File: config.mk
export PLATFORM = asap7
export DESIGN_NAME = tm_alu_sched
export DESIGN_NICKNAME = d
export VERILOG_FILES = /design/src/rtl/tm_sched_pkg.sv /design/src/rtl/rr_arbiter.sv /design/src/rtl/tm_alu_sched.sv
export SDC_FILE = /design/constraint.sdc
export NUM_CORES = 1
export LEC_CHECK = 0
export BUFFER_PORTS_ARGS = -buffer_cell BUFx2_ASAP7_75t_R
export CAP_MARGIN = 10
export CORE_MARGIN = 1
export CORE_UTILIZATION = 25
export CORNER = WC
export DETAILED_ROUTE_END_ITERATION = 8
export GPL_TIMING_DRIVEN = 0
export PLACE_DENSITY_LB_ADDON = 0.2
export SYNTH_ARGS = -nofsm -noshare
export SYNTH_HDL_FRONTEND = slang
export SYNTH_SLANG_ARGS = --single-unit
File: constraint.sdc
# times in ps, capacitances in fF
create_clock -name clk -period 839 [get_ports clk]
set_input_delay 167.8 -clock clk [delete_from_list [all_inputs] [get_ports clk]]
set_output_delay 167.8 -clock clk [all_outputs]
set_load 0.5 [all_outputs]
File: src/rtl/tm_sched_pkg.sv
// Shared sizing and the in-flight tag type for the TM_ALU scheduler.
package tm_sched_pkg;
    localparam int NCORE = 4;
    localparam int W     = 8;
    localparam int LAT   = 4;
    localparam int CID_W = $clog2(NCORE);

    // One slot of the in-flight tag pipe: which core's result returns this cycle
    typedef struct packed {
        logic             valid;
        logic [CID_W-1:0] core;
    } tag_t;
endpackage

File: src/rtl/rr_arbiter.sv
// Round-robin arbiter: the search starts one past the last granted index.
module rr_arbiter #(
    parameter int N  = 4,
    parameter int IW = $clog2(N)
) (
    input  logic [N-1:0]  i_req,
    input  logic [IW-1:0] i_last,
    output logic [N-1:0]  o_gnt,
    output logic [IW-1:0] o_gnt_idx,
    output logic          o_gnt_vld
);
    logic [IW-1:0] w_cand;

    // First requester found walking last+1, last+2, ... wraps naturally since N is a power of 2
    always_comb begin
        o_gnt     = '0;
        o_gnt_idx = '0;
        o_gnt_vld = 1'b0;
        w_cand    = '0;
        for (int i = 1; i <= N; i++) begin
            w_cand = i_last + IW'(i);
            if (!o_gnt_vld && i_req[w_cand]) begin
                o_gnt_vld     = 1'b1;
                o_gnt_idx     = w_cand;
                o_gnt[w_cand] = 1'b1;
            end
        end
    end
endmodule

File: src/rtl/tm_alu_sched.sv
// Shares one pipelined TM_ALU between NCORE cores; owns the per-core stats table.
module tm_alu_sched
    import tm_sched_pkg::*;
(
    input  logic                 clk,
    input  logic                 reset,
    input  logic [NCORE-1:0]     req_valid,
    input  logic [NCORE*W-1:0]   req_cur,
    output logic [NCORE-1:0]     req_ready,
    input  logic                 clr_valid,
    input  logic [CID_W-1:0]     clr_core,
    output logic                 clr_ready,
    output logic [W-1:0]         alu_avg,
    output logic [W-1:0]         alu_inst,
    output logic [W-1:0]         alu_cur,
    input  logic [W-1:0]         alu_avg_new,
    input  logic [W-1:0]         alu_inst_new,
    input  logic [CID_W-1:0]     rd_core,
    output logic [W-1:0]         rd_avg,
    output logic [W-1:0]         rd_inst,
    output logic                 done_valid,
    output logic [CID_W-1:0]     done_core
);
    logic [W-1:0]     r_avg  [NCORE];
    logic [W-1:0]     r_inst [NCORE];
    logic [NCORE-1:0] r_busy;
    logic [CID_W-1:0] r_last;
    tag_t             r_tag  [LAT];

    logic             w_clr_acc;
    logic [NCORE-1:0] w_elig;
    logic [NCORE-1:0] w_gnt;
    logic [CID_W-1:0] w_gnt_idx;
    logic             w_gnt_vld;
    tag_t             w_wb;

    // A busy entry has a result in flight, so it can be neither cleared nor reissued
    assign clr_ready = !r_busy[clr_core];
    assign w_clr_acc = clr_valid && clr_ready;
    assign w_wb      = r_tag[LAT-1];
    assign req_ready = w_gnt;
    assign rd_avg    = r_avg[rd_core];
    assign rd_inst   = r_inst[rd_core];

    // Eligible cores: requesting, idle, and not being cleared this cycle
    always_comb begin
        w_elig = '0;
        for (int i = 0; i < NCORE; i++)
            w_elig[i] = req_valid[i] && !r_busy[i] && !(w_clr_acc && clr_core == CID_W'(i));
    end

    rr_arbiter #(.N(NCORE), .IW(CID_W)) u_arb (
        .i_req     (w_elig),
        .i_last    (r_last),
        .o_gnt     (w_gnt),
        .o_gnt_idx (w_gnt_idx),
        .o_gnt_vld (w_gnt_vld)
    );

    // Stats table and busy scoreboard; writeback, clear and issue never hit the same core
    always_ff @(posedge clk or negedge reset) begin
        if (!reset) begin
            for (int i = 0; i < NCORE; i++) begin
                r_avg[i]  <= '0;
                r_inst[i] <= '0;
            end
            r_busy <= '0;
        end else begin
            if (w_wb.valid) begin
                r_avg[w_wb.core]  <= alu_avg_new;
                r_inst[w_wb.core] <= alu_inst_new;
                r_busy[w_wb.core] <= 1'b0;
            end
            if (w_clr_acc) begin
                r_avg[clr_core]  <= '0;
                r_inst[clr_core] <= '0;
            end
            if (w_gnt_vld)
                r_busy[w_gnt_idx] <= 1'b1;
        end
    end

    // Operand registers, RR pointer and the tag pipe that tracks ALU latency
    always_ff @(posedge clk or negedge reset) begin
        if (!reset) begin
            alu_avg  <= '0;
            alu_inst <= '0;
            alu_cur  <= '0;
            r_last   <= CID_W'(NCORE - 1);
            for (int i = 0; i < LAT; i++)
                r_tag[i] <= '0;
        end else begin
            if (w_gnt_vld) begin
                alu_avg  <= r_avg[w_gnt_idx];
                alu_inst <= r_inst[w_gnt_idx];
                alu_cur  <= req_cur[w_gnt_idx*W +: W];
                r_last   <= w_gnt_idx;
            end
            r_tag[0] <= '{valid: w_gnt_vld, core: w_gnt_idx};
            for (int i = 1; i < LAT; i++)
                r_tag[i] <= r_tag[i-1];
        end
    end

    // Completion pulse; done_core keeps the last written core between pulses
    always_ff @(posedge clk or negedge reset) begin
        if (!reset) begin
            done_valid <= 1'b0;
            done_core  <= '0;
        end else begin
            done_valid <= w_wb.valid;
            if (w_wb.valid)
                done_core <= w_wb.core;
        end
    end
endmodule
Word-level counts from Yosys, hierarchy flattened. Cells that the tools add are included.

Output and inout port bits: 48. Flip-flop bits (word level): 109. Word-level logic and storage cells: 157. Bits of input ports: 59.

Reduce and logical (&&, ||, !) cells: 37. Shift-type cells: 1. Add/sub/neg operators: 3. Eq/ne operators: 3. Magnitude comparators: 19. Bitwise gates (word level): 13. Mux-type cells: 58.

Operators with widths (count): $mux W32 (4); $mux W8 (10); $and A32 B32 Y32 (2); $bmux W8 S2 (4); $bwmux W32 (2); $demux W8 S2 (2); $not A32 Y32 (1); $shiftx A32 B6 Y8 (1); $logic_and A1 B1 Y1 (24); $mux W4 (6); $lt A2 B3 Y1 const B (7); $or A4 B4 Y4 (4); $mux W1 (15); $demux W1 S2 (6); $ge A2 B1 Y1 const B (6); $ge A3 B3 Y1 const B (4); $logic_not A1 Y1 (12); $not A2 Y3 (4); $bmux W1 S2 (5); $mux W2 (4); $lt A3 B1 Y1 const B (2); $add A2 B2 Y2 const B (2); $and A4 B4 Y4 (1); $eq A2 B2 Y1 const B (2); other kinds (4) (4).

Logic depth before layout (Yosys ltp). Gate-level depths: netlist of the first run.

Depth after elaboration: 25. Gate-level depth with buffers: 9. Mapped depth without buffers: 6.

Modules after synthesis. Synthesis of the first run repeated with hierarchy kept, for this count alone.

Cell total of the unflattened synthesis: 720. Area total of the unflattened synthesis: 97.453 µm².

Modules (own cells, without submodules): tm_alu_sched (cells each 686, sequential area each 41.320 µm², times used 1, area an instance 93.910 µm²); rr_arbiter (cells each 34, sequential area each 0.000 µm², times used 1, area an instance 3.543 µm²).

Worst setup path before layout of the first run. No wires, ideal clock.

Kind: input to output. Start point: input clr_core[1]. End point: output req_ready[1]. Arrival time: 487.5 ps. Stages on the path: 7. Path buffers: 3. Required time: 671.2 ps. Slack: 183.7 ps. Cells stage by stage: BUFx6f > OR3x2 > AO33x2 > OR3x2 > BUFx6f > BUFx12f > AND2x4.

Word-level cells in the longest chain between the ends: 19. Elaborated cells on any way between the ends: 44. Classes of those cells: eq/ne (3); mux (17); bitwise (3); reduce/logical (21).

RTL lines: from (decl) (line tm_alu_sched.sv:11) `input logic [CID_W-1:0] clr_core,`; $bmux W1 S2 (line tm_alu_sched.sv:38) `assign clr_ready = !r_busy[clr_core];`; $mux W1 (not written as such) (line tm_alu_sched.sv:38); $logic_not A1 Y1 (line tm_alu_sched.sv:38); $logic_and A1 B1 Y1 (line tm_alu_sched.sv:39) `assign w_clr_acc = clr_valid && clr_ready;`; $logic_and A1 B1 Y1 (line tm_alu_sched.sv:49) `w_elig[i] = req_valid[i] && !r_busy[i] && !(w_clr_acc && clr_core == CID_W'(i));`; $logic_not A1 Y1 (line tm_alu_sched.sv:49); $logic_and A1 B1 Y1 (line tm_alu_sched.sv:49); $bmux W1 S2 (line rr_arbiter.sv:22) `if (!o_gnt_vld && i_req[w_cand]) begin`; [... 3 more ...]; $logic_and A1 B1 Y1 (line rr_arbiter.sv:22); $mux W1 (line rr_arbiter.sv:22); $logic_not A1 Y1 (line rr_arbiter.sv:22); $logic_and A1 B1 Y1 (line rr_arbiter.sv:22); $mux W1 (line rr_arbiter.sv:22); $logic_not A1 Y1 (line rr_arbiter.sv:22); $logic_and A1 B1 Y1 (line rr_arbiter.sv:22); $mux W4 (*) (line rr_arbiter.sv:22); to (decl) (line tm_alu_sched.sv:9) `output logic [NCORE-1:0] req_ready,`.

Mark *: on every way between the ends. The rest lies on a longest branch, timed or not. The select of a mux whose other input is x is not followed.

Worst setup path in the final report of the first run.
Start point: register r_busy[3]. End point: output req_ready[1].

Word-level cells in the longest chain between the ends: 19. Elaborated cells on any way between the ends: 42. Classes of those cells: mux (17); bitwise (3); reduce/logical (22).

RTL lines: from (decl) (line tm_alu_sched.sv:26) `logic [NCORE-1:0] r_busy;`; from (signal assigned) (line tm_alu_sched.sv:67) `r_busy <= '0;`; from (signal, indexed assignment) (line tm_alu_sched.sv:72) `r_busy[w_wb.core] <= 1'b0;`; from (signal, indexed assignment) (line tm_alu_sched.sv:79) `r_busy[w_gnt_idx] <= 1'b1;`; $bmux W1 S2 (line tm_alu_sched.sv:38); $mux W1 (not written as such) (line tm_alu_sched.sv:38); $logic_not A1 Y1 (line tm_alu_sched.sv:38); $logic_and A1 B1 Y1 (line tm_alu_sched.sv:39); $logic_and A1 B1 Y1 (line tm_alu_sched.sv:49); $logic_not A1 Y1 (line tm_alu_sched.sv:49); $logic_and A1 B1 Y1 (line tm_alu_sched.sv:49); $bmux W1 S2 (line rr_arbiter.sv:22); [... 3 more ...]; $logic_and A1 B1 Y1 (line rr_arbiter.sv:22); $mux W1 (line rr_arbiter.sv:22); $logic_not A1 Y1 (line rr_arbiter.sv:22); $logic_and A1 B1 Y1 (line rr_arbiter.sv:22); $mux W1 (line rr_arbiter.sv:22); $logic_not A1 Y1 (line rr_arbiter.sv:22); $logic_and A1 B1 Y1 (line rr_arbiter.sv:22); $mux W4 (*) (line rr_arbiter.sv:22).

Marks and branches as above.

==> qor.txt, run 1 <==
Outcome - completed
Final Wtd Congestion - 0.559
Drt total wl - 2980 µm
Hold-fix buffers, CTS - 0
Comb pwr share - 60.3%
H-tree Lvls - 3
Maximum vdd drop - 1.30 mV
WS Path Type - flop to primary output
Final setup TNS - 0 ps
Commonest non-fill, non-tap cell in the layout - BUFx2
Max Cap Viol - 0
Syn Std Cell Area - 97.8 µm²
PnR worst setup slack - 42.8 ps
Core area - 383 µm²
Area share of the leading cell type in the synthesized netlist - 42.2%
Root Driver - BUFx4
Cell taking the most area after synthesis - DFFASRHQNx1
CP max stage cell - DFFASRHQNx1
Synth Area per Inst - 0.136 µm²
Clk pwr share - 7.7%
DRT iter0 DRCs - 226
HPWL after DPL - 2110 µm
Ys Warns - 1
Vias in the first global route - 6905
Worst-path clk slew - 47 ps
Dpl ws - 64.7 ps
GRT Overall Usage - 7.64%
Drt pass-1 iters - 4
Largest net degree at the start of global routing - 43
# resized after CTS - 0
Data required, critical path - 671 ps
Post-synth ARST share - 100%
CP max FO - 10
Number of setup violations in the final report - 0
Slowest stage delay, CP - 124 ps
HP Start - r_tag[3]
Worst-Skew Late Latency - 105 ps
Num CTS Buffers - 9
Post-route cell area - 117 µm²
M4 WL post-DR - 218 µm
Crit-path cells - INVx1 > OR3x1 > AO32x1 > OR3x2 > BUFx6f > BUFx12f > AND2x4 > BUFx2
P per Cell Area - 7130 nW/µm²
I/O Buffers - 105
Commonest register cell after synthesis - DFFASRHQNx1
Post-CTS setup repair buffer count - 0
Max-slew violations - 0
Min Tclk post-route - 796 ps
Reg2Reg Setup Slack - 230 ps
Hold WC Path Type - flop to flop
IO Count - 107
# diodes - 0
CP startpoint kind - flop
Synth cell types - 35
Rows - 72
Post-synthesis register bit count - 109
Post-route DRC violation count - 0
Worst Setup SP - r_busy[3]
P_sw - 0.308 mW
Clk sinks - 109
Syn Inst Count - 718
RSZ-0062 raised after global routing - false
Fmax - 1260 MHz
DIE HEIGHT - 21.8 µm
Slew @ Worst Pin - 135 ps
Most area-consuming cells after synthesis - DFFASRHQNx1, OA211x2, BUFx2
Sequential fraction of the synthesis area - 42.2%
Clock tree buffer depth - 2
Final period utilization - 94.9%
Leak - 1000 nW
Most frequent cells in the layout - BUFx2, DFFASRHQNx1, TIEHIx1
Top sig layer - M5
Pint - 0.524 mW
Final #Nets - 1003
Fin. Hold Viols - 0
Synthesis-to-finish area growth - 19.4%
R2r startpoint - r_busy[3]
Share of cells above drive strength 1 - 43.2%
Die width - 21.8 µm
M3 routed WL - 1430 µm
First-pass GRT wire length - 4290 µm
Drt wl/cell - 2.72 µm
Max-slew headroom - 57.7%
Crit. End Element - primary output
Vias per cell - 6.98
TritonCTS clock tree - built
Register share of total power - 32.0%
Starting Density - 25.5%
Routed Antenna Nets - 0
Die Area - 474 µm²
Sw Ratio - 37.0%
Post-route clock skew - 8.42 ps
M2 WL - 1220 µm
Grt total ovfl - 0
Critical path arrival - 628 ps
Vias - 7625
Area post-placement - 115 µm²
-- cells by family after synthesis --
group	synth area share [%]
AOI/OAI and AO/OA	24.9
buffers and inverters	13.7
other	0.0447
and+or+nand+nor	19.0
DFF	42.2
-- layer usage --
layer	vias up	track usage (%)
M1	2735	-
M3	428	15.0
M6	0	0
M7	-	0
M5	0	2.52
M4	87	1.95
M2	4375	17.8
-- cell usage after synthesis (2+ instances only) --
master,n
DFFASRHQNx1,109
BUFx2,107
OA211x2,93
NAND2x1,89
INVx1,80
AND2x2,55
AO21x1,53
AO221x1,50
NOR2x1,18
NAND3x1,16
BUFx6f,8
BUFx3,6
OR3x1,5
OAI21x1,3
AND3x1,2
NOR2x2,2
OA21x2,2
OR2x2,2
OR3x2,2
-- through the flow --
stage          hold WS [ps]  instances  total power [mW]  util, %
3_5_place_dp           67.9       1077             0.773     30.1
2_1_floorplan          67.2        826             0.668        -
5_1_grt                62.4       1093             0.871     30.5
3_3_place_gp           68.2       1075             0.772     29.9
4_1_cts                64.6       1093             0.838     30.5
6_report               63.5       1093             0.832     30.5
-- path summary, 6_finish.rpt --
check | to | cells after the start
setup / recovery | req_ready[1] | 8
hold / removal | r_tag[0] | 1
setup reg to reg | alu_avg[2] | 9
hold reg to reg | r_tag[0] | 1
max in group asynchronous | r_last[1] | 2
min in group asynchronous | r_avg[12] | 1
-- worst max-delay path: cells and delay by family (launching register included) --
family          cells  cell delay [ps]
simple gates        3              189
flops               1              124
compound gates      1               67
buf+inv             4              140
-- area by class of cell --
type / instances / area, µm²
tap: 144 / 4.20
buffer: 123 / 9.87
inverter: 81 / 3.56
timing repair buffer: 107 / 8.46
tie: 109 / 4.77
sequential: 109 / 41.3
clock inverter: 3 / 0.233
fill: 1906 / 266
multi-input combinational: 404 / 43.0
clock buffer: 13 / 1.34
-- registers in the layout, summed over array words and instances, names as in the netlist --
register / cells
done_valid: 1
r_tag: 12
r_avg: 32
r_last: 2
alu_avg: 8
r_inst: 32
alu_cur: 8
alu_inst: 8
done_core: 2
r_busy: 4
-- power groups by stage --
stage / registers, mW / clock network (mW) / logic [mW]
after floorplan: 0.263 / 0 / 0.405
after global placement: 0.272 / 0 / 0.500
after detailed placement: 0.271 / 0 / 0.502
after CTS: 0.267 / 0.0663 / 0.505
after global routing: 0.272 / 0.0694 / 0.530
final: 0.267 / 0.0640 / 0.502
No activity file was read; power rests on OpenSTA's default activity.
==> run 2: changes to the inputs <==
--- a/config.mk
+++ b/config.mk
@@ -5,14 +5,16 @@
 export SDC_FILE = /design/constraint.sdc
 export NUM_CORES = 1
 export LEC_CHECK = 0
-export BUFFER_PORTS_ARGS = -buffer_cell BUFx2_ASAP7_75t_R
 export CAP_MARGIN = 10
 export CORE_MARGIN = 1
 export CORE_UTILIZATION = 25
 export CORNER = WC
 export DETAILED_ROUTE_END_ITERATION = 8
+export DONT_BUFFER_PORTS = 1
 export GPL_TIMING_DRIVEN = 0
 export PLACE_DENSITY_LB_ADDON = 0.2
+export RECOVER_POWER = 100
+export SLEW_MARGIN = 0
 export SYNTH_ARGS = -nofsm -noshare
 export SYNTH_HDL_FRONTEND = slang
 export SYNTH_SLANG_ARGS = --single-unit
==> qor.txt, run 2 (synthesized netlist as in run 1, its figures left out) <==
Vias per cell - 7.29 (+4.4%)
CP startpoint kind - flop
Drt total wl - 2910 µm (-2.1%)
Most frequent cells in the layout - BUFx2, DFFASRHQNx1, TIEHIx1
CP max FO - 10 (unchanged)
TritonCTS clock tree - built
Worst-path clk slew - 47 ps (about the same)
WS Path Type - flop to primary output
Final Wtd Congestion - 0.563 (+0.72%)
Dpl ws - 125 ps (+60.7 ps)
Post-route cell area - 108 µm² (-7.7%)
Root Driver - BUFx4
Fmax - 1290 MHz (+3.1%)
Post-CTS setup repair buffer count - 0 (unchanged)
Fin. Hold Viols - 0 (unchanged)
DIE HEIGHT - 21.8 µm (unchanged)
Vias in the first global route - 6172 (-11%)
# diodes - 0 (unchanged)
Maximum vdd drop - 1.19 mV (-8.6%)
Clock tree buffer depth - 2 (unchanged)
IO Count - 107 (unchanged)
Worst-Skew Late Latency - 102 ps (-3 ps)
Die width - 21.8 µm (unchanged)
Min Tclk post-route - 773 ps (-23.6 ps)
GRT Overall Usage - 7.30% (-0.34 points)
Final period utilization - 92.1% (-2.8 points)
Clk sinks - 109 (unchanged)
Grt total ovfl - 0 (unchanged)
Max-slew violations - 0 (unchanged)
# resized after CTS - 0 (unchanged)
Slew @ Worst Pin - 125 ps (-10.6 ps)
Hold-fix buffers, CTS - 0 (unchanged)
Share of cells above drive strength 1 - 35.4% (-7.8 points)
Synthesis-to-finish area growth - 10.2%
Top Registers - r_avg: 32 flops, r_inst: 32 flops, r_tag: 12 flops
Num CTS Buffers - 9 (unchanged)
Reg2reg path depth - 9 (unchanged)
Drt wl/cell - 2.96 µm (+8.7%)
Largest net degree at the start of global routing - 110 (+160%)
Hold WC Path Type - input port to async pin
Post-route clock skew - 9.42 ps (+0.996 ps)
Final #Nets - 896 (-11%)
Rows - 72 (unchanged)
Area post-placement - 107 µm² (-7.3%)
Post-route DRC violation count - 0 (unchanged)
Data required, critical path - 671 ps (about the same)
Crit. End Element - primary output
Reg2Reg Setup Slack - 195 ps (-35 ps)
RSZ-0062 raised after global routing - false
Commonest non-fill, non-tap cell in the layout - BUFx2
Number of setup violations in the final report - 0 (unchanged)
PnR worst setup slack - 66.3 ps (+23.6 ps)
DRT iter0 DRCs - 242 (+7.1%)
Critical path arrival - 605 ps (-24 ps)
First-pass GRT wire length - 4080 µm (-5.0%)
P per Cell Area - 7320 nW/µm² (+2.7%)
Routed Antenna Nets - 0 (unchanged)
Max-slew headroom - 61.0% (+3.3 points)
H-tree Lvls - 3 (unchanged)
Final setup TNS - 0 ps (unchanged)
Starting Density - 25.5% (unchanged)
I/O Buffers - 0 (-100%)
HPWL after DPL - 2070 µm (-1.9%)
Max Cap Viol - 0 (unchanged)
Drt pass-1 iters - 4 (unchanged)
Outcome - completed
Leak - 868 nW (-14%)
Vias - 7177 (-5.9%)
Core area - 383 µm² (unchanged)
Die Area - 474 µm² (unchanged)
[run 2: path summary, 6_finish.rpt]
kind,start,to
hold / removal,reset,r_avg[3]
setup reg to reg,r_busy[3],alu_avg[3]
min in group clk,r_tag[6],r_tag[3]
max in group asynchronous,reset,r_last[1]
hold reg to reg,r_tag[6],r_tag[3]
setup / recovery,r_busy[3],req_ready[1]
[run 2: report_power, final]
part,switching (mW),internal [mW]
registers,0.0459,0.220
clock network,0.0404,0.0217
logic,0.209,0.251
[run 2: final cells by class]
class	count	area (µm²)
Fill cell	1872	275
Clock buffer	12	1.24
Tie cell	109	4.77
Clock inverter	3	0.262
Multi-Input combinational cell	404	42.9
Tap cell	144	4.20
Buffer	123	9.58
Sequential cell	109	41.3
Inverter	81	3.56
[run 2: layer usage]
metal | GRT usage [%] | vias up | part of all wire, % | wire, µm
M1 | - | 2520 | - | -
M7 | 0 | - | 0 | 0
M2 | 16.7 | 4176 | 41 | 1190
M6 | 0 | 0 | 0 | 0
M4 | 2.96 | 95 | 9.1 | 266
M3 | 14.1 | 386 | 46 | 1350
M5 | 1.97 | 0 | 3.7 | 107
[run 2: critical path: stages, from the launching register on]
cell and delay [ps]:
DFFASRHQNx1 124, INVx1 32, OR3x1 84, AO32x1 67
OR3x1 74, BUFx6f 52, BUFx12f 34, AND2x2 35
[run 2: per-stage QoR]
stage	cells	total power, mW	hold WS, ps	util [%]
2_1_floorplan	826	0.668	67.2	-
6_report	985	0.789	29.3	28.1
4_1_cts	985	0.803	24.5	28.3
3_5_place_dp	970	0.742	67.6	27.9
5_1_grt	985	0.824	19.9	28.1
3_3_place_gp	970	0.741	68.1	27.9
==> run 3: changes to the inputs <==
--- a/config.mk
+++ b/config.mk
@@ -13,7 +13,7 @@
 export DONT_BUFFER_PORTS = 1
 export GPL_TIMING_DRIVEN = 0
 export PLACE_DENSITY_LB_ADDON = 0.2
-export RECOVER_POWER = 100
+export RECOVER_POWER = 25
 export SLEW_MARGIN = 0
 export SYNTH_ARGS = -nofsm -noshare
 export SYNTH_HDL_FRONTEND = slang
==> qor.txt, run 3 (synthesized netlist as in run 1, its figures left out) <==
Final #Nets - 896 (unchanged)
Top sig layer - M5
Largest net degree at the start of global routing - 110 (unchanged)
Outcome - completed
Most frequent cells in the layout - BUFx2, DFFASRHQNx1, TIEHIx1
Vias - 7058 (-1.7%)
Max Cap Viol - 0 (unchanged)
Vias per cell - 7.17 (-1.7%)
Core area - 383 µm² (unchanged)
DRT iter0 DRCs - 222 (-8.3%)
Data required, critical path - 671 ps (about the same)
Die Area - 474 µm² (unchanged)
Area post-placement - 107 µm² (unchanged)
M4 WL post-DR - 269 µm (+1.1%)
Hold-fix buffers, CTS - 0 (unchanged)
First-pass GRT wire length - 4080 µm (unchanged)
Number of setup violations in the final report - 0 (unchanged)
Slew @ Worst Pin - 124 ps (-0.662 ps)
Post-route DRC violation count - 0 (unchanged)
Worst-Skew Late Latency - 102 ps (about the same)
WS Path Type - flop to primary output
Max-slew violations - 0 (unchanged)
M3 routed WL - 1350 µm (about the same)
H-tree Lvls - 3 (unchanged)
I/O Buffers - 0 (unchanged)
Reg2Reg Setup Slack - 225 ps (+30 ps)
Clk sinks - 109 (unchanged)
# diodes - 0 (unchanged)
Min Tclk post-route - 766 ps (-7.00 ps)
Starting Density - 25.5% (unchanged)
CP startpoint kind - flop
Post-route cell area - 108 µm² (+0.42%)
R2r startpoint - r_busy[3]
Power after layout - 0.797 mW (+0.99%)
Crit. End Element - primary output
CP max FO - 10 (unchanged)
Drt pass-1 iters - 4 (unchanged)
Drt total wl - 2910 µm (-0.27%)
Top Registers - r_avg: 32 flops, r_inst: 32 flops, r_tag: 12 flops
Worst-path clk slew - 47 ps (about the same)
Critical path arrival - 598 ps (-7 ps)
Maximum vdd drop - 1.19 mV (+0.22%)
M2 WL - 1180 µm (-0.75%)
Leak - 881 nW (+1.5%)
IO Count - 107 (unchanged)
Post-route clock skew - 9.49 ps (+0.0729 ps)
Rows - 72 (unchanged)
HPWL after DPL - 2070 µm (unchanged)
Vias in the first global route - 6172 (unchanged)
# resized after CTS - 0 (unchanged)
Routed Antenna Nets - 0 (unchanged)
R2r endpoint - alu_avg[3]
Final period utilization - 91.3% (-0.83 points)
DIE HEIGHT - 21.8 µm (unchanged)
Hold WC Path Type - input port to async pin
P per Cell Area - 7360 nW/µm² (+0.56%)
Fin. Hold Viols - 0 (unchanged)
TritonCTS clock tree - built
Reg2reg path depth - 9 (unchanged)
Fmax - 1310 MHz (+0.91%)
Grt total ovfl - 0 (unchanged)
Post-CTS setup repair buffer count - 0 (unchanged)
Num CTS Buffers - 9 (unchanged)
Synthesis-to-finish area growth - 10.7%
Max-slew headroom - 61.2% (+0.21 points)
Clock tree buffer depth - 2 (unchanged)
Share of cells above drive strength 1 - 35.9% (+0.48 points)
RSZ-0062 raised after global routing - false
Root Driver - BUFx4
Drt wl/cell - 2.95 µm (-0.27%)
Final Wtd Congestion - 0.563 (unchanged)
Die width - 21.8 µm (unchanged)
GRT Overall Usage - 7.30% (unchanged)
Final setup TNS - 0 ps (unchanged)
-- run 3: layout make-up --
cell class              instances  area [µm²]
well taps                     144        4.20
tie cells                     109        4.77
fillers                      1868         275
inverters                      81        3.56
clock buffers                  12        1.24
multi-input cells             404        43.0
clock inverters                 3       0.262
plain buffers                 123        9.87
flip-flops and latches        109        41.3
-- run 3: worst max path at each step --
stage,end,slack [ps],depth (start not counted),from
4_1_cts,req_ready[1],67,7,r_busy[3]
5_1_grt,req_ready[1],47,7,r_busy[3]
2_1_floorplan,req_ready[1],184,7,clr_core[1]
3_5_place_dp,req_ready[1],125,8,clr_core[1]
3_3_place_gp,req_ready[1],127,8,clr_core[1]
6_report,req_ready[1],73,7,r_busy[3]
-- run 3: where the power goes --
group	total, mW	leakage (nW)	internal [mW]	switching [mW]
combinational	0.468	588	0.257	0.210
sequential	0.267	268	0.220	0.0459
clock	0.0624	24.3	0.0217	0.0407
total	0.797	881	0.499	0.296
-- run 3: per-stage QoR --
step | utilization (%) | cells | setup WS [ps] | hold slack [ps]
floorplan | - | 826 | 184 | 67.2
global placement | 27.9 | 970 | 127 | 68.1
detailed placement | 27.9 | 970 | 125 | 67.6
CTS | 28.3 | 985 | 67.4 | 24.5
global route | 28.3 | 985 | 47.1 | 19.9
finish | 28.3 | 985 | 73.3 | 28.7
-- run 3: per-layer routing --
| metal | up-vias | GRT usage, % |
|---|---|---|
| M1 | 2520 | - |
| M2 | 4063 | 16.7 |
| M5 | 0 | 1.97 |
| M6 | 0 | 0 |
| M4 | 101 | 2.96 |
| M3 | 374 | 14.1 |
| M7 | - | 0 |
-- run 3: worst max-delay path: stages, from the launching register on --
cell,delay (ps)
DFFASRHQNx1,125
INVx1,32
OR3x1,84
AO32x1,67
OR3x2,73
BUFx6f,46
BUFx12f,34
AND2x4,31
